This run uses the ASAP7 PDK with modified .lib files. The gates' delay, capacitance and power values were changed, so the results differ from those of the original ASAP7. The other PDK files (.lef, .gds, wire RC) are unchanged.

--- src/rtl/trig_lut_loader.sv ---
// trig_lut_loader: serially loads 32-entry truth tables into SRLC32E trigger LUTs.
// A request (cfg_sel, cfg_data) is captured on the handshake edge, then shifted
// MSB first into the selected SRL over 32 cycles. lut_valid[n] is low for the
// whole time LUT n holds partial contents.
//
// state  | meaning
// -------+--------------------------------------------------------------
// IDLE   | waiting for a request; cfg_ready high (outside reset)
// SHIFT  | srl_ce[sel] high, one truth-table bit per cycle, 32 cycles
// FINISH | one cycle: done pulses, lut_valid[sel] sets
module trig_lut_loader #(
    parameter int NUM_LUTS = 4,
    parameter int SEL_BITS = 2
) (
    input  logic                clk,
    input  logic                rst,
    input  logic                cfg_valid,
    output logic                cfg_ready,
    input  logic [SEL_BITS-1:0] cfg_sel,
    input  logic [31:0]         cfg_data,
    output logic [NUM_LUTS-1:0] srl_ce,
    output logic                srl_din,
    output logic [NUM_LUTS-1:0] lut_valid,
    output logic                busy,
    output logic                done,
    output logic                err
);

    typedef enum logic [1:0] {
        IDLE   = 2'd0,
        SHIFT  = 2'd1,
        FINISH = 2'd2
    } state_t;

    // Select values at or above this limit have no LUT behind them.
    localparam logic [SEL_BITS:0] LUT_LIMIT = (SEL_BITS+1)'(NUM_LUTS);

    state_t              state, state_nxt;
    logic [4:0]          cnt, cnt_nxt;
    logic [SEL_BITS-1:0] sel_q, sel_nxt;
    logic [31:0]         data_q, data_nxt;
    logic [NUM_LUTS-1:0] ce_nxt, lv_nxt;
    logic                din_nxt, done_nxt, err_nxt;
    logic                accept, sel_ok;

    function automatic logic [NUM_LUTS-1:0] decode(input logic [SEL_BITS-1:0] s);
        logic [NUM_LUTS-1:0] m;
        m = '0;
        for (int i = 0; i < NUM_LUTS; i++) begin
            if (s == SEL_BITS'(i)) m[i] = 1'b1;
        end
        return m;
    endfunction

    assign busy      = (state != IDLE);
    assign cfg_ready = !busy && !rst;
    assign accept    = cfg_valid && cfg_ready;
    assign sel_ok    = ({1'b0, cfg_sel} < LUT_LIMIT);

    // Next-state and next-output decode; every output is registered below.
    always_comb begin
        state_nxt = state;
        cnt_nxt   = cnt;
        sel_nxt   = sel_q;
        data_nxt  = data_q;
        ce_nxt    = '0;
        din_nxt   = 1'b0;
        lv_nxt    = lut_valid;
        done_nxt  = 1'b0;
        err_nxt   = 1'b0;
        case (state)
            IDLE: begin
                if (accept) begin
                    if (sel_ok) begin
                        // First bit goes out in the cycle right after accept;
                        // the remainder waits in data_q, MSB-aligned.
                        state_nxt = SHIFT;
                        cnt_nxt   = 5'd0;
                        sel_nxt   = cfg_sel;
                        data_nxt  = {cfg_data[30:0], 1'b0};
                        ce_nxt    = decode(cfg_sel);
                        din_nxt   = cfg_data[31];
                        lv_nxt    = lut_valid & ~decode(cfg_sel);
                    end else begin
                        err_nxt = 1'b1;
                    end
                end
            end
            SHIFT: begin
                if (cnt == 5'd31) begin
                    state_nxt = FINISH;
                    done_nxt  = 1'b1;
                    lv_nxt    = lut_valid | decode(sel_q);
                end else begin
                    cnt_nxt  = cnt + 5'd1;
                    ce_nxt   = decode(sel_q);
                    din_nxt  = data_q[31];
                    data_nxt = {data_q[30:0], 1'b0};
                end
            end
            FINISH: begin
                state_nxt = IDLE;
                cnt_nxt   = 5'd0;
            end
            default: begin
                state_nxt = IDLE;
                cnt_nxt   = 5'd0;
            end
        endcase
    end

    // State, counter, captured request and registered outputs; reset drops srl_ce at once.
    always_ff @(posedge clk or posedge rst) begin
        if (rst) begin
            state     <= IDLE;
            cnt       <= 5'd0;
            sel_q     <= '0;
            data_q    <= 32'd0;
            srl_ce    <= '0;
            srl_din   <= 1'b0;
            lut_valid <= '0;
            done      <= 1'b0;
            err       <= 1'b0;
        end else begin
            state     <= state_nxt;
            cnt       <= cnt_nxt;
            sel_q     <= sel_nxt;
            data_q    <= data_nxt;
            srl_ce    <= ce_nxt;
            srl_din   <= din_nxt;
            lut_valid <= lv_nxt;
            done      <= done_nxt;
            err       <= err_nxt;
        end
    end

endmodule

--- config.mk ---
export PLATFORM = asap7
export DESIGN_NAME = trig_lut_loader
export DESIGN_NICKNAME = d
export VERILOG_FILES = /design/src/rtl/trig_lut_loader.sv
export SDC_FILE = /design/constraint.sdc
export NUM_CORES = 1
export LEC_CHECK = 0
export BUFFER_PORTS_ARGS = -buffer_cell BUFx2_ASAP7_75t_R
export CAP_MARGIN = 25
export CELL_PAD_IN_SITES_DETAIL_PLACEMENT = 1
export CELL_PAD_IN_SITES_GLOBAL_PLACEMENT = 1
export CORE_MARGIN = 2
export CORE_UTILIZATION = 41
export CORNER = TC
export DETAILED_ROUTE_END_ITERATION = 16
export GPL_TIMING_DRIVEN = 0
export MAX_ROUTING_LAYER = M5
export PLACE_DENSITY_LB_ADDON = 0.05
export SYNTH_ARGS = -nofsm -noshare
export SYNTH_HDL_FRONTEND = slang
export SYNTH_SLANG_ARGS = --single-unit
export TC_NLDM_LIB_FILES = /design/modified/asap7sc7p5t_AO_RVT_TT_nldm_211120.lib /design/modified/asap7sc7p5t_INVBUF_RVT_TT_nldm_220122.lib /design/modified/asap7sc7p5t_OA_RVT_TT_nldm_211120.lib /design/modified/asap7sc7p5t_SIMPLE_RVT_TT_nldm_211120.lib /design/modified/asap7sc7p5t_SEQ_RVT_TT_nldm_220123.lib
--- constraint.sdc ---
# times in ps, capacitances in fF
create_clock -name clk -period 270 [get_ports clk]
set_input_delay 13.5 -clock clk [delete_from_list [all_inputs] [get_ports clk]]
set_output_delay 13.5 -clock clk [all_outputs]
set_load 1 [all_outputs]
--- asap7_excerpts/config.mk ---
# Excerpt of asap7/config.mk
# The design's config.mk overrides what is set with ?=.
export DONT_USE_CELLS          = *x1p*_ASAP7* *xp*_ASAP7*
export DONT_USE_CELLS          += SDF* ICG*
export MIN_ROUTING_LAYER       ?= M2
export MIN_CLK_ROUTING_LAYER   ?= M4
export MAX_ROUTING_LAYER       ?= M7
--- asap7_excerpts/tech.lef ---
# Excerpt of asap7/lef/asap7_tech_1x_201209.lef
LAYER M2
  TYPE ROUTING ;
  DIRECTION HORIZONTAL ;
  WIDTH 0.018 ;
  PITCH 0.045 0.036 ;
END M2
LAYER M3
  TYPE ROUTING ;
  DIRECTION VERTICAL ;
  PITCH 0.036 ;
  WIDTH 0.018 ;
END M3
LAYER M4
  TYPE ROUTING ;
  DIRECTION HORIZONTAL ;
  PITCH 0.048 ;
  WIDTH 0.024 ;
END M4
LAYER M5
  TYPE ROUTING ;
  DIRECTION VERTICAL ;
  PITCH 0.048 ;
  WIDTH 0.024 ;
END M5
LAYER M6
  TYPE ROUTING ;
  DIRECTION HORIZONTAL ;
  PITCH 0.064 ;
  WIDTH 0.032 ;
END M6
LAYER M7
  TYPE ROUTING ;
  DIRECTION VERTICAL ;
  PITCH 0.064 ;
  WIDTH 0.032 ;
  TYPE ROUTING ;
  DIRECTION VERTICAL ;
END M7
# Excerpt of asap7/lef/asap7sc7p5t_28_R_1x_220121a.lef
SITE asap7sc7p5t
  CLASS CORE ;
  SIZE 0.054 BY 0.270 ;
END asap7sc7p5t
--- asap7_excerpts/setRC.tcl ---
# Excerpt of asap7/setRC.tcl
# kohm/um and fF/um, for estimates until the routed wires are extracted.
set_layer_rc -layer M2 -resistance 4.62311E-02 -capacitance 1.84542E-01
set_layer_rc -layer M3 -resistance 3.63251E-02 -capacitance 1.53955E-01
set_layer_rc -layer M4 -resistance 2.03083E-02 -capacitance 1.89434E-01
set_layer_rc -layer M5 -resistance 1.93005E-02 -capacitance 1.71593E-01
set_layer_rc -layer M6 -resistance 1.18619E-02 -capacitance 1.76146E-01
set_layer_rc -layer M7 -resistance 1.25311E-02 -capacitance 1.47030E-01
set_wire_rc -signal -resistance 3.23151E-02 -capacitance 1.73323E-01
set_wire_rc -clock -resistance 5.13971E-02 -capacitance 1.44549E-01
--- asap7_excerpts/modified/cells.lib ---
/* Modified .lib (not the original ASAP7 values) */
/* Excerpt of the modified library that the flow read. Cells: for some kinds of gate, the type with
   the most total area after synthesis of run 1. It also covers part of the worst setup path after
   synthesis of run 1. Some of that path's arcs have their delay table, with only the index points
   near the path's slews and loads. The other tables are samples, cut to their first index points.
   All files have the units and conditions of the first. Everything else is left out. */
/* /design/modified/asap7sc7p5t_AO_RVT_TT_nldm_211120.lib (modified) */
library (asap7sc7p5t_AO_RVT_TT_nldm_211120) {
  delay_model : table_lookup;
  capacitive_load_unit (1,ff);
  leakage_power_unit : "1pW";
  time_unit : "1ps";
  voltage_unit : "1V";
  nom_voltage : 0.7;
  lu_table_template (delay_template_7x7_x1) {
    variable_1 : input_net_transition;
    variable_2 : total_output_net_capacitance;
  }
  power_lut_template (power_template_7x7_x1) {
    variable_1 : input_transition_time;
    variable_2 : total_output_net_capacitance;
  }
  cell (AO32x1_ASAP7_75t_R) {
    area : 0.11664;
    leakage_power () {
      value : 55.9056;
    }
    pin (Y) {
      direction : output;
      function : "(A1 * A2 * A3) + (B1 * B2)";
      internal_power () {
        related_pin : "B2";
        when : "(!A1 * !A2 * !A3 * B1)";
        rise_power (power_template_7x7_x1) {
          index_1 ("5, 10");
          index_2 ("0.72, 1.44, 2.88");
          values ( \
            "0.090405, 0.0936839, 0.0970622", \
            "0.0881839, 0.091425, 0.0948886" \
          );
        }
      }
    }
    pin (A1) {
      direction : input;
      capacitance : 0.487327;
      rise_capacitance : 0.483556;
      fall_capacitance : 0.487327;
    }
    pin (A2) {
      direction : input;
      capacitance : 0.404366;
      rise_capacitance : 0.404366;
      fall_capacitance : 0.400787;
    }
    pin (A3) {
      direction : input;
      capacitance : 0.451367;
      rise_capacitance : 0.451367;
      fall_capacitance : 0.447219;
    }
    pin (B1) {
      direction : input;
      capacitance : 0.429759;
      rise_capacitance : 0.429759;
      fall_capacitance : 0.429746;
    }
    pin (B2) {
      direction : input;
      capacitance : 0.389099;
      rise_capacitance : 0.389099;
      fall_capacitance : 0.38361;
    }
  }
  cell (AOI21x1_ASAP7_75t_R) {
    area : 0.11664;
    pin (Y) {
      direction : output;
      function : "(!A1 * !B) + (!A2 * !B)";
      timing () {
        related_pin : "A2";
        timing_sense : negative_unate;
        timing_type : combinational;
        cell_rise (delay_template_7x7_x1) {
          index_1 ("20, 40, 80");
          index_2 ("0.36, 0.72, 1.44");
          values ( \
            "9.22713, 10.4461, 12.7056", \
            "11.599, 13.0805, 15.8035", \
            "14.8329, 16.8144, 20.2141" \
          );
        }
      }
    }
    pin (A1) {
      direction : input;
      capacitance : 1.07914;
      rise_capacitance : 1.06587;
      fall_capacitance : 1.07914;
    }
    pin (A2) {
      direction : input;
      capacitance : 0.93439;
      rise_capacitance : 0.93439;
      fall_capacitance : 0.933591;
    }
    pin (B) {
      direction : input;
      capacitance : 1.10034;
      rise_capacitance : 1.10034;
      fall_capacitance : 1.09843;
    }
  }
}
/* /design/modified/asap7sc7p5t_INVBUF_RVT_TT_nldm_220122.lib (modified) */
library (asap7sc7p5t_INVBUF_RVT_TT_nldm_211120) {
  lu_table_template (delay_template_7x7_x1) {
    variable_1 : input_net_transition;
    variable_2 : total_output_net_capacitance;
  }
  power_lut_template (power_template_7x7_x1) {
    variable_1 : input_transition_time;
    variable_2 : total_output_net_capacitance;
  }
  cell (BUFx2_ASAP7_75t_R) {
    area : 0.0729;
    leakage_power () {
      value : 100.955;
    }
    pin (Y) {
      direction : output;
      function : "A";
    }
    pin (A) {
      direction : input;
      capacitance : 0.438109;
      rise_capacitance : 0.438109;
      fall_capacitance : 0.438069;
    }
  }
  cell (BUFx3_ASAP7_75t_R) {
    area : 0.08748;
    pin (Y) {
      direction : output;
      function : "A";
      timing () {
        related_pin : "A";
        timing_sense : positive_unate;
        timing_type : combinational;
        cell_fall (delay_template_7x7_x1) {
          index_1 ("20, 40, 80");
          index_2 ("5.76, 11.52, 23.04");
          values ( \
            "34.966, 43.0951, 58.9522", \
            "43.0224, 51.3941, 67.1017", \
            "54.2414, 62.8995, 78.7613" \
          );
        }
      }
    }
    pin (A) {
      direction : input;
      capacitance : 0.516264;
      rise_capacitance : 0.516264;
      fall_capacitance : 0.516244;
    }
  }
  cell (INVx1_ASAP7_75t_R) {
    area : 0.04374;
    leakage_power () {
      value : 32.7416;
    }
    pin (Y) {
      direction : output;
      function : "!A";
      timing () {
        related_pin : "A";
        timing_sense : negative_unate;
        timing_type : combinational;
        cell_rise (delay_template_7x7_x1) {
          index_1 ("5, 10");
          index_2 ("11.52, 23.04, 46.08");
          values ( \
            "38.2621, 73.2156, 143.098", \
            "39.61, 74.516, 144.395" \
          );
        }
      }
      internal_power () {
        related_pin : "A";
        rise_power (power_template_7x7_x1) {
          index_1 ("5, 10");
          index_2 ("0.72, 1.44");
          values ( \
            "0.091182, 0.0935678", \
            "0.0871777, 0.0894285" \
          );
        }
      }
    }
    pin (A) {
      direction : input;
      capacitance : 0.564134;
      rise_capacitance : 0.564134;
      fall_capacitance : 0.563879;
    }
  }
}
/* /design/modified/asap7sc7p5t_OA_RVT_TT_nldm_211120.lib (modified) */
library (asap7sc7p5t_OA_RVT_TT_nldm_211120) {
  lu_table_template (delay_template_7x7_x1) {
    variable_1 : input_net_transition;
    variable_2 : total_output_net_capacitance;
  }
  cell (OA21x2_ASAP7_75t_R) {
    area : 0.10206;
    leakage_power () {
      value : 106.693;
    }
    pin (Y) {
      direction : output;
      function : "(A1 * B) + (A2 * B)";
      timing () {
        related_pin : "A1";
        timing_sense : positive_unate;
        timing_type : combinational;
        cell_rise (delay_template_7x7_x1) {
          index_1 ("5, 10");
          index_2 ("1.44, 2.88, 5.76");
          values ( \
            "28.3971, 33.3621, 41.9797", \
            "30.4447, 35.4063, 44.0132" \
          );
        }
      }
    }
    pin (A1) {
      direction : input;
      capacitance : 0.54359;
      rise_capacitance : 0.536202;
      fall_capacitance : 0.54359;
    }
    pin (A2) {
      direction : input;
      capacitance : 0.573193;
      rise_capacitance : 0.572246;
      fall_capacitance : 0.573193;
    }
    pin (B) {
      direction : input;
      capacitance : 0.561201;
      rise_capacitance : 0.561201;
      fall_capacitance : 0.553809;
    }
  }
}
/* /design/modified/asap7sc7p5t_SIMPLE_RVT_TT_nldm_211120.lib (modified) */
library (asap7sc7p5t_SIMPLE_RVT_TT_nldm_211120) {
  lu_table_template (delay_template_7x7_x1) {
    variable_1 : input_net_transition;
    variable_2 : total_output_net_capacitance;
  }
  cell (AND3x1_ASAP7_75t_R) {
    area : 0.08748;
    leakage_power () {
      value : 92.6992;
    }
    pin (Y) {
      direction : output;
      function : "(A * B * C)";
    }
    pin (A) {
      direction : input;
      capacitance : 0.566165;
      rise_capacitance : 0.565538;
      fall_capacitance : 0.566165;
    }
    pin (B) {
      direction : input;
      capacitance : 0.530894;
      rise_capacitance : 0.530894;
      fall_capacitance : 0.519457;
    }
    pin (C) {
      direction : input;
      capacitance : 0.530198;
      rise_capacitance : 0.530198;
      fall_capacitance : 0.517706;
    }
  }
  cell (AND4x1_ASAP7_75t_R) {
    area : 0.10206;
    pin (Y) {
      direction : output;
      function : "(A * B * C * D)";
      timing () {
        related_pin : "C";
        timing_sense : positive_unate;
        timing_type : combinational;
        cell_rise (delay_template_7x7_x1) {
          index_1 ("160, 320");
          index_2 ("0.72, 1.44, 2.88");
          values ( \
            "41.4872, 45.3653, 51.7311", \
            "50.7088, 54.9615, 61.7028" \
          );
        }
      }
    }
    pin (A) {
      direction : input;
      capacitance : 0.570835;
      rise_capacitance : 0.569724;
      fall_capacitance : 0.570835;
    }
    pin (B) {
      direction : input;
      capacitance : 0.53042;
      rise_capacitance : 0.53042;
      fall_capacitance : 0.519522;
    }
    pin (C) {
      direction : input;
      capacitance : 0.527332;
      rise_capacitance : 0.527332;
      fall_capacitance : 0.514646;
    }
    pin (D) {
      direction : input;
      capacitance : 0.545068;
      rise_capacitance : 0.545068;
      fall_capacitance : 0.53261;
    }
  }
  cell (NAND2x1_ASAP7_75t_R) {
    area : 0.08748;
    leakage_power () {
      value : 72.9884;
    }
    pin (Y) {
      direction : output;
      function : "(!A) + (!B)";
      timing () {
        related_pin : "A";
        timing_sense : negative_unate;
        timing_type : combinational;
        cell_rise (delay_template_7x7_x1) {
          index_1 ("5, 10, 20");
          index_2 ("0.72, 1.44");
          values ( \
            "10.9997, 14.1418", \
            "12.818, 16.0632", \
            "16.6957, 19.8798" \
          );
        }
      }
    }
    pin (A) {
      direction : input;
      capacitance : 0.970379;
      rise_capacitance : 0.970379;
      fall_capacitance : 0.934892;
    }
    pin (B) {
      direction : input;
      capacitance : 0.970524;
      rise_capacitance : 0.969066;
      fall_capacitance : 0.970524;
    }
  }
  cell (NOR2x1_ASAP7_75t_R) {
    area : 0.08748;
    leakage_power () {
      value : 41.852;
    }
    pin (Y) {
      direction : output;
      function : "(!A * !B)";
      timing () {
        related_pin : "A";
        timing_sense : negative_unate;
        timing_type : combinational;
        cell_fall (delay_template_7x7_x1) {
          index_1 ("20, 40");
          index_2 ("1.44, 2.88");
          values ( \
            "15.934, 20.6583", \
            "21.3302, 27.2231" \
          );
        }
      }
    }
    pin (A) {
      direction : input;
      capacitance : 0.680925;
      rise_capacitance : 0.655345;
      fall_capacitance : 0.680925;
    }
    pin (B) {
      direction : input;
      capacitance : 0.691682;
      rise_capacitance : 0.691682;
      fall_capacitance : 0.690003;
    }
  }
  cell (OR3x1_ASAP7_75t_R) {
    area : 0.08748;
    leakage_power () {
      value : 50.3811;
    }
    pin (Y) {
      direction : output;
      function : "(A) + (B) + (C)";
      timing () {
        related_pin : "A";
        timing_sense : positive_unate;
        timing_type : combinational;
        cell_rise (delay_template_7x7_x1) {
          index_1 ("5, 10, 20");
          index_2 ("0.72, 1.44");
          values ( \
            "10.7768, 13.2556", \
            "12.1341, 14.6083", \
            "14.4629, 16.943" \
          );
        }
      }
    }
    pin (A) {
      direction : input;
      capacitance : 0.597424;
      rise_capacitance : 0.597424;
      fall_capacitance : 0.595306;
    }
    pin (B) {
      direction : input;
      capacitance : 0.558593;
      rise_capacitance : 0.54716;
      fall_capacitance : 0.558593;
    }
    pin (C) {
      direction : input;
      capacitance : 0.558881;
      rise_capacitance : 0.546383;
      fall_capacitance : 0.558881;
    }
  }
  cell (TIEHIx1_ASAP7_75t_R) {
    area : 0.04374;
    leakage_power () {
      value : 0.815455;
    }
    pin (H) {
      direction : output;
      function : "1";
    }
  }
}
/* /design/modified/asap7sc7p5t_SEQ_RVT_TT_nldm_220123.lib (modified) */
library (asap7sc7p5t_SEQ_RVT_TT_nldm_220123) {
  lu_table_template (delay_template_7x7) {
    variable_1 : input_net_transition;
    variable_2 : total_output_net_capacitance;
  }
  power_lut_template (passive_power_template_7x1) {
    variable_1 : input_transition_time;
  }
  cell (DFFASRHQNx1_ASAP7_75t_R) {
    area : 0.37908;
    leakage_power () {
      value : 262.585;
    }
    pin (QN) {
      direction : output;
      function : "IQN";
      timing () {
        related_pin : "CLK";
        timing_sense : non_unate;
        timing_type : rising_edge;
        cell_rise (delay_template_7x7) {
          index_1 ("5, 10");
          index_2 ("0.72, 1.44");
          values ( \
            "41.5417, 45.7428", \
            "42.9387, 47.1384" \
          );
        }
      }
    }
    pin (CLK) {
      direction : input;
      capacitance : 0.449012;
      rise_capacitance : 0.449012;
      fall_capacitance : 0.447263;
      internal_power () {
        when : "(!D * !RESETN * !SETN * !QN)";
        rise_power (passive_power_template_7x1) {
          index_1 ("5, 10");
          values ( \
            "0.149528, 0.1479" \
          );
        }
      }
    }
    pin (D) {
      direction : input;
      capacitance : 0.544829;
      rise_capacitance : 0.544829;
      fall_capacitance : 0.541992;
    }
    pin (RESETN) {
      direction : input;
      capacitance : 0.717596;
      rise_capacitance : 0.717596;
      fall_capacitance : 0.715204;
    }
    pin (SETN) {
      direction : input;
      capacitance : 1.04707;
      rise_capacitance : 1.04492;
      fall_capacitance : 1.04707;
    }
    ff (IQN,IQNN) {
      clear : "!SETN";
      clocked_on : "CLK";
      next_state : "!D";
      preset : "!RESETN";
    }
  }
}
# results with the modified .lib
**Word-level counts from Yosys, hierarchy flattened**

Cells that the tools add are included.
Widths: inputs -> output; s select.

- Output and inout bits: 13
- Bits in registers: 51
- Bits of input ports: 37
- Logic and storage cells: 81

- Reduce and logical (&&, ||, !) cells: 14
- Bitwise logic cells: 3
- Multiplexer cells: 44
- Equal/unequal tests: 11
- $add $sub $neg: 1

Operator list:

| operator | count |
|---|---|
| $mux 32 | 2 |
| $pmux 32 s2 | 1 |
| $mux 1 | 28 |
| $mux 4 | 4 |
| $pmux 4 s2 | 2 |
| $mux 5 | 2 |
| $pmux 5 s2 | 1 |
| $eq 2x2->1 const B | 4 |
| $eq 2x1->1 const B | 3 |
| $logic_not 2->1 | 3 |
| $ne 2x2->1 const B | 3 |
| $reduce_and 2->1 | 3 |
| $reduce_and 3->1 | 2 |
| $add 5x1->5 const B | 1 |
| $eq 5x5->1 const B | 1 |
| $and 4x4->4 | 1 |
| $mux 2 | 2 |
| $not 4->4 | 1 |
| $or 4x4->4 | 1 |
| $pmux 2 s2 | 1 |
| $reduce_bool 2->1 | 2 |
| $logic_and 1x1->1 | 2 |
| $logic_not 1->1 | 2 |
| $pmux 1 s2 | 1 |

**Depth between registers and ports, before layout**

Gate-level depths: netlist of run 1.

- Word-level depth: 10
- Depth in mapped cells: 6

**Least setup slack after synthesis of run 1**

Ideal clock, no wire load.

- Path type: input -> register
- Start point: input rst
- End point: register data_q[10]
- Stages on the path: 6
- Library setup time: 16.9 ps
- Data required time: 253.1 ps
- Data arrival time: 287.0 ps
- Path slack: -33.9 ps
- Buffers on the path: 2
- Cell sequence: INVx1 > AND4x1 > BUFx2 > NOR2x1 > BUFx3 > AOI21x1

- Word-level cells in the longest chain between the ends: 5

RTL lines:

| item | line | RTL |
|---|---|---|
| start, declared | 16 | `input logic rst,` |
| $logic_not 1->1 (no line) | - |  |
| $logic_and 1x1->1 | 56 | `assign cfg_ready = !busy && !rst;` |
| $logic_and 1x1->1 | 57 | `assign accept = cfg_valid && cfg_ready;` |
| $ne 2x2->1 (no line) | - |  |
| $reduce_and 3->1 (no line) | - |  |
| end signal, assigned | 128 | `data_q <= data_nxt;` |
| end, declared | 41 | `logic [31:0] data_q, data_nxt;` |

Every way passes these cells.
A chain may end at the register's enable or synchronous reset.

**Worst setup path after layout of run 1**

- Start point: register cnt[0]
- End point: register lut_valid[1]

- Word-level cells in the longest chain between the ends: 3

RTL lines:

| item | line | RTL |
|---|---|---|
| start, declared | 39 | `logic [4:0] cnt, cnt_nxt;` |
| start signal, assigned | 126 | `cnt <= cnt_nxt;` |
| $eq 5x5->1 | 90 | `if (cnt == 5'd31) begin` |
| $ne 2x2->1 (no line) | - |  |
| $reduce_and 3->1 (no line) | - |  |
| end signal, assigned | 131 | `lut_valid <= lv_nxt;` |
| end, declared | 23 | `output logic [NUM_LUTS-1:0] lut_valid,` |

Every way passes these cells.

**Cells and area after synthesis of run 1, for the excerpt's cell types**

Cells by type:

| cell | count | total area (µm²) |
|---|---|---|
| DFFASRHQNx1 | 50 | 18.954 |
| AO32x1 | 33 | 3.849 |
| AOI21x1 | 32 | 3.732 |
| INVx1 | 58 | 2.537 |
| BUFx2 | 15 | 1.094 |
| OA21x2 | 6 | 0.612 |
| OR3x1 | 6 | 0.525 |
| NAND2x1 | 4 | 0.350 |
| AND3x1 | 3 | 0.262 |
| BUFx3 | 3 | 0.262 |
| NOR2x1 | 3 | 0.262 |
| AND4x1 | 2 | 0.204 |
| TIEHIx1 | 1 | 0.044 |
| other types (12) | 22 | 2.537 |
| all cells | 238 | 35.225 |

**Worst setup path after synthesis of run 1, arc by arc**

Ideal clock, no wire load.

- Path type: input -> register
- Input arrival: 13.5 ps

Arc by arc:

| cell | pins | edges | input transition (ps) | output load (fF) | arc delay (ps) |
|---|---|---|---|---|---|
| INVx1 | A->Y | fall->rise | 0.0 | 38.01 | 117.3 |
| AND4x1 | C->Y | rise->rise | 256.1 | 0.44 | 45.4 |
| BUFx2 | A->Y | rise->rise | 14.3 | 4.74 | 34.5 |
| NOR2x1 | A->Y | rise->fall | 30.7 | 2.48 | 22.7 |
| BUFx3 | A->Y | fall->fall | 25.4 | 9.34 | 42.2 |
| AOI21x1 | A2->Y | fall->rise | 31.8 | 0.54 | 11.3 |

- Data arrival time: 287.0 ps
- Data required time: 253.1 ps
- Path slack: -33.9 ps

# results with the modified .lib
==> key figures, run 1 <==
Status
  – Run status: finished, final reports clean

Power and ir drop
  – Switch share: approximately 45%
  – Lkg Pwr: between 0.02 and 0.025 uW
  – Internal power: ~360 uW
  – Clock Power Share: ~13%
  – Overall Power: approximately 660 uW
  – Switching power summed over all nets: ~300 uW
  – Share of power burned in registers: 40.1%
  – PD cells: around 13,000 nW/um^2
  – Combinational power share: 46.5%
  – Peak VDD IR: about 0.0030 V

Clocking
  – Level count of the clock H-tree: 2
  – Worst-path clk slew: 54 ps
  – TritonCTS Buffers: 5
  – Clock Sinks: 50
  – Root buffer selected by CTS: BUFx2
  – Resized Gates After CTS: 0
  – Clk Latency, worst-skew pair: just over 70 ps
  – Worst-case clock buffer depth: 2
  – CTS tree: built

Die
  – Die W: ~13 um
  – Die area: 176.1 um^2
  – Die Span Y: approximately 13 um
  – Starting Density: 43.07%
  – # rows: 33
  – IO Pins: 50
  – Core box area: ~82 um^2

Yosys
  – Synth cell count leaders: INVx1, DFFASRHQNx1, AO32x1, AOI21x1, BUFx2
  – Synthesized area per cell: approximately 0.15 um^2
  – Synth Flop Type: DFFASRHQNx1
  – Syn Inst Count: around 240
  – Netlist cell types: 25
  – Synthesis Warnings: 1
  – Async set-reset flop share out of synthesis: between 90% and 100%
  – Main area contributors after synthesis: DFFASRHQNx1, AO32x1, AOI21x1, INVx1, BUFx2
  – Count leader, synth: INVx1
  – Area leader, netlist: DFFASRHQNx1
  – Synthesized area: about 35 um^2
  – #FFs+latches synth: 50
  – Sequential fraction of the synthesis area: a little over half
  – Top cell type's share of synthesized area: about 54%

STA
  – # setup viols final: 0
  – Max Slew Vio Count: 0
  – Period utilization: between 90% and 100%
  – Post-layout min period: ~260 ps
  – Fmax: about 3800 MHz
  – Slew headroom: a little under half
  – Layout Skew: around 7.0 ps
  – WHS: between 7 and 8 ps
  – Setup repair after global routing missed its margin: true
  – Fin worst setup slack: ~6.1 ps
  – Actual slew at the worst max-slew pin: roughly 170 ps
  – Final hold viol count: 0

Setup path
  – Crit-path slowest cell: DFFASRHQNx1
  – FF-to-FF path depth: 7
  – Required @ worst endpoint: around 330 ps
  – CP bufs+invs: 4
  – Critical path's most frequent cell: OR5x1
  – Worst path depth: 7
  – Worst setup EP type: flop
  – Worst-path cell chain: BUFx6f > OR5x1 > BUFx3 > OR5x1 > AO32x1 > BUFx2 > INVx1
  – Crit-path max cell delay: 56 ps
  – Crit path max fanout: 7
  – CP top delay family: buffers and inverters
  – Startpoint types: flop
  – R2R setup slack: just over 6 ps
  – Crit path kind: flop to flop
  – CP arrival: between 300 and 400 ps

Layout
  – Fraction of layout cells with a size suffix above 1: between 30 and 40%
  – FILL cells: between 600 and 700
  – Inserted Diodes: 0
  – Core Util, Final: between 50% and 60%
  – FF+latch area: ~19 um^2
  – Fin nets: ~450
  – Multi-input gate area: about 12 um^2
  – Area Overhead vs Synth: 39.16%

Global routing
  – Via count of the first global-routing pass: between 2k and 3k
  – Grt ovf: 0
  – Total track usage: between 7 and 8%
  – Largest net degree at the start of global routing: 54
  – First-pass GRT wire length: 1365 um

Routing
  – Drt total wl: ~830 um
  – 1st-iter DRT viols: roughly 110
  – Vias per cell: 6.107
  – 1st-pass router iterations: 4
  – # DRC: 0
  – Detail Route Antenna Nets: 0
  – Vias post-DR: around 3.0k
  – DR WL/cell: 1.707 um

Place
  – Dpl ws: -34.69 ps
  – Port-buffer cells: 48
  – Placer Congestion: 0.5991
  – DP Wirelength: between 500 and 600 um

Run
  – MaxCap Viol Count: 0

Worst hold path
  – HP Class: input port to flop
  – Hold depth: 4
-- metrics by stage --
| stage | setup TNS [ps] | instances | area, um^2 |
|---|---|---|---|
| global route | -2.127 | 484 | 49.02 |
| detailed placement | -1134 | 401 | 42.81 |
| global placement | -1182 | 401 | 42.81 |
| floorplan | 0 | 287 | 37.38 |
| CTS | 0 | 484 | 49.02 |
| finish | 0 | 484 | 49.02 |
-- worst min-delay path, delay by kind of cell --
family	cells	cell delay [ps]
AOI/OAI and AO/OA	1	21
and+or+nand+nor	1	21
buffers and inverters	2	43
-- state kept, by name, summed over array words and instances (netlist names) --
register and flops:
cnt 5, data_q 31, done 1, lut_valid 4
sel_q 2, srl_ce 4, srl_din 1, state 2
-- routing by layer --
metal,up-vias,track usage [%],routed length [um]
M5,0,2.690,54
M2,1613,11.95,299
M7,-,-,0
M6,0,-,0
M4,39,2.294,72
M1,1132,-,-
M3,172,11.36,399
-- final cells by class --
class	count	area share, %
Tie cell	51	4.551
Inverter	58	5.205
Clock buffer	7	1.190
Tap cell	66	3.926
Sequential cell	50	38.67
Timing Repair Buffer	123	18.47
Buffer	19	3.064
Clock inverter	1	0.1487
Multi-Input combinational cell	109	24.78
-- what timing repair did --
item	4_1_cts	5_1_grt
setup buffers	2	0
pin swaps	1	1
hold endpoints to repair	97	0
endpoints found under the setup margin	1	5
hold buffers	73	0
-- worst paths after layout --
path	endpoint	start
min in group asynchronous	state[1]	rst
hold / removal	lut_valid[0]	cfg_sel[0]
setup / recovery	lut_valid[1]	cnt[0]
max in group asynchronous	data_q[16]	rst
setup reg to reg	lut_valid[1]	cnt[0]
hold reg to reg	data_q[30]	data_q[30]
-- power groups by stage --
stage / registers (uW) / logic (uW) / clock network [uW]
2_1_floorplan: 258 / 246 / 0
3_3_place_gp: 266 / 291 / 0
3_5_place_dp: 269 / 294 / 0
4_1_cts: 264 / 308 / 90.0
5_1_grt: 271 / 328 / 95.5
6_report: 264 / 306 / 88.2
-- cell usage in the layout (no fill, tap or decap), drive strengths merged, types with 2 or more instances in the layout --
master     count
OR5            3
AO21           2
AO32          33
AND3           3
AOI21         32
OR4            2
AND4           2
OR3            6
OAI21          4
OA21           6
AO33           4
DFFASRHQN     50
NAND2          4
TIEHI         50
BUF          149
NOR2           3
INV           59
-- logic make-up (layout without fill, tap and decap cells) --
family	Yosys count	after routing	synth area share, %
buffers and inverters	77	208	11.47
and+or+nand+nor	25	25	6.623
DFF	50	50	53.81
other	2	51	0.2483
AOI/OAI and AO/OA	84	84	27.86
(Power assumes the default switching activity.)
==> run 2, diff against run 1 <==
--- a/config.mk
+++ b/config.mk
@@ -16,6 +16,7 @@
 export GPL_TIMING_DRIVEN = 0
 export MAX_ROUTING_LAYER = M5
 export PLACE_DENSITY_LB_ADDON = 0.05
+export SLEW_MARGIN = 10
 export SYNTH_ARGS = -nofsm -noshare
 export SYNTH_HDL_FRONTEND = slang
 export SYNTH_SLANG_ARGS = --single-unit
==> constraint.sdc (replaced) <==
# times in ps, capacitances in fF
create_clock -name clk -period 220 [get_ports clk]
set_input_delay 11 -clock clk [delete_from_list [all_inputs] [get_ports clk]]
set_output_delay 11 -clock clk [all_outputs]
set_load 5 [all_outputs]
# results with the modified .lib
==> run 2 against run 1 <==
Against the previous run: the run now ends with setup timing unresolved; worst setup slack worse by 13 ps; non-clock buffer count is 12 higher; die area stayed put; sequential cell count stayed put; sequential power is 22% higher; critical endpoint is now data_q[10]; largest power group unchanged.
==> key figures, run 2 (synthesis gave the netlist of run 1 again) <==
Layout
  – Fraction of layout cells with a size suffix above 1: between 40 and 50%
  – Regs by FF count: data_q: 31 flops, cnt: 5 flops
  – Non-filler cells, final: between 400 and 500
  – Biggest register: data_q
  – Core Util, Final: about 62%
  – Most frequent cells in the layout: BUFx2, INVx1, DFFASRHQNx1, TIEHIx1, AO32x1
  – Max FFs per register: 31
  – Fin nets: ~470
  – Inserted Diodes: 0
  – Commonest non-fill, non-tap cell in the layout: BUFx2
  – Area Overhead vs Synth: 44.25%
  – FILL cells: 673

Clocking
  – Level count of the clock H-tree: 2
  – CTS tree: built
  – Worst-case clock buffer depth: 2
  – Root buffer selected by CTS: BUFx2
  – Clock Sinks: 50
  – Clk Latency, worst-skew pair: 69 ps
  – TritonCTS Buffers: 5
  – Worst-path clk slew: roughly 49 ps

Worst hold path
  – Hold depth: 4
  – Worst Hold End: lut_valid[0]
  – Hold path startpoint: cfg_sel[0]
  – HP Class: input port to flop

Run
  – MaxCap Viol Count: 0

Routing
  – Vias post-DR: around 3k
  – 1st-pass router iterations: 3
  – Drt total wl: 885 um
  – # DRC: 0
  – Detail Route Antenna Nets: 0
  – DR WL/cell: 1.788 um
  – 1st-iter DRT viols: roughly 120
  – Vias per cell: just over 6

STA
  – Fmax: 4413 MHz
  – Fin worst setup slack: -6.614 ps
  – Slew headroom: between 30% and 40%
  – Layout Skew: between 7 and 8 ps
  – Max Slew Vio Count: 0
  – Period utilization: 103.0%
  – Final hold viol count: 0
  – Post-layout min period: 226.6 ps
  – # setup viols final: 37
  – Setup repair after global routing missed its margin: true
  – Actual slew at the worst max-slew pin: between 150 and 200 ps

Setup path
  – Required @ worst endpoint: about 280 ps
  – Startpoint types: flop
  – R2R setup slack: -7 ps
  – Crit path max fanout: 10
  – Worst setup EP type: flop
  – Worst r2r dst: data_q[10]
  – Crit path kind: flop to flop
  – FF-to-FF path depth: 5
  – CP arrival: approximately 280 ps
  – Launching point of the worst reg2reg path: state[1]

Global routing
  – Via count of the first global-routing pass: ~3.0k
  – Largest net degree at the start of global routing: 38
  – First-pass GRT wire length: 1428 um
  – Total track usage: between 7 and 8%
  – Grt ovf: 0

Power and ir drop
  – Lkg Pwr: between 0.02 and 0.03 uW
  – Overall Power: slightly below 900 uW
  – Peak VDD IR: 0.004359 V
  – PD cells: around 17,000 nW/um^2

Place
  – Placer Congestion: 0.6077
  – Port-buffer cells: 48
  – Dpl ws: -44.33 ps
  – Placed insts: approximately 400
  – DP Wirelength: 559.7 um

Die
  – # rows: 33
  – Core box area: a little over 80 um^2
  – IO Pins: 50
  – Die area: ~180 um^2
  – Die W: approximately 13 um
  – Starting Density: between 40% and 50%
  – Die Span Y: between 10 and 15 um

Status
  – Failing checks: setup timing
  – Run status: complete, but fails checks
-- run 2: changes by cell type in the layout (fill, tap and decap cells not counted), sizes merged --
cell  delta
INV      -1
BUF     +12
-- run 2: repair_timing --
item | in CTS | in global routing
hold buffers | 75 | 0
setup buffers | 13 | 3
pin swaps | 5 | 3
endpoints found under the setup margin | 45 | 47
gates resized for setup | 14 | 5
endpoints found under the hold margin | 97 | 0
-- run 2: stage by stage --
stage | instance area [um^2] | TNS (ps) | hold slack (ps)
after floorplan | 37.65 | -24.12 | 16.54
after global placement | 43.07 | -1702 | 38.12
after detailed placement | 43.07 | -1719 | 39.15
after CTS | 50.39 | -91.47 | 5.947
after global routing | 50.81 | -408.5 | 4.297
final | 50.81 | -150.4 | 7.487
-- run 2: layout make-up --
cell class,count,area (um^2),area share [%]
sequential,50,18.95,37.30
multi-input combinational,109,12.32,24.25
timing repair buffer,139,10.69,21.03
inverter,58,2.566,5.050
tie,51,2.231,4.390
tap,66,1.925,3.788
buffer,15,1.560,3.070
clock buffer,7,0.5686,1.119
-- run 2: worst max-delay path by stage --
stage / startpoint / to / depth (start not counted)
floorplan: cnt[0] / cnt[1] / 5
global placement: rst / sel_q[1] / 6
CTS: cnt[3] / cnt[1] / 4
detailed placement: rst / sel_q[1] / 6
finish: state[1] / data_q[10] / 5
global route: state[0] / cfg_ready / 3
-- run 2: critical path, stage by stage (launching register included) --
cell and delay, ps:
DFFASRHQNx1 70, BUFx6f 32, AND3x1 35, NOR2x2 23, BUFx6f 38, AOI21x1 11
-- run 2: where the power goes --
group	internal (uW)	total, uW	switching (uW)
clock network	24.7	101	76.5
registers	239	323	83.9
logic	196	449	253
-- run 2: routing by layer --
layer	global-route usage (%)	vias up	wire, um
M5	1.961	0	39
M2	12.58	1621	310
M6	-	0	0
M1	-	1155	-
M4	2.361	35	85
M7	-	-	0
M3	12.88	194	450
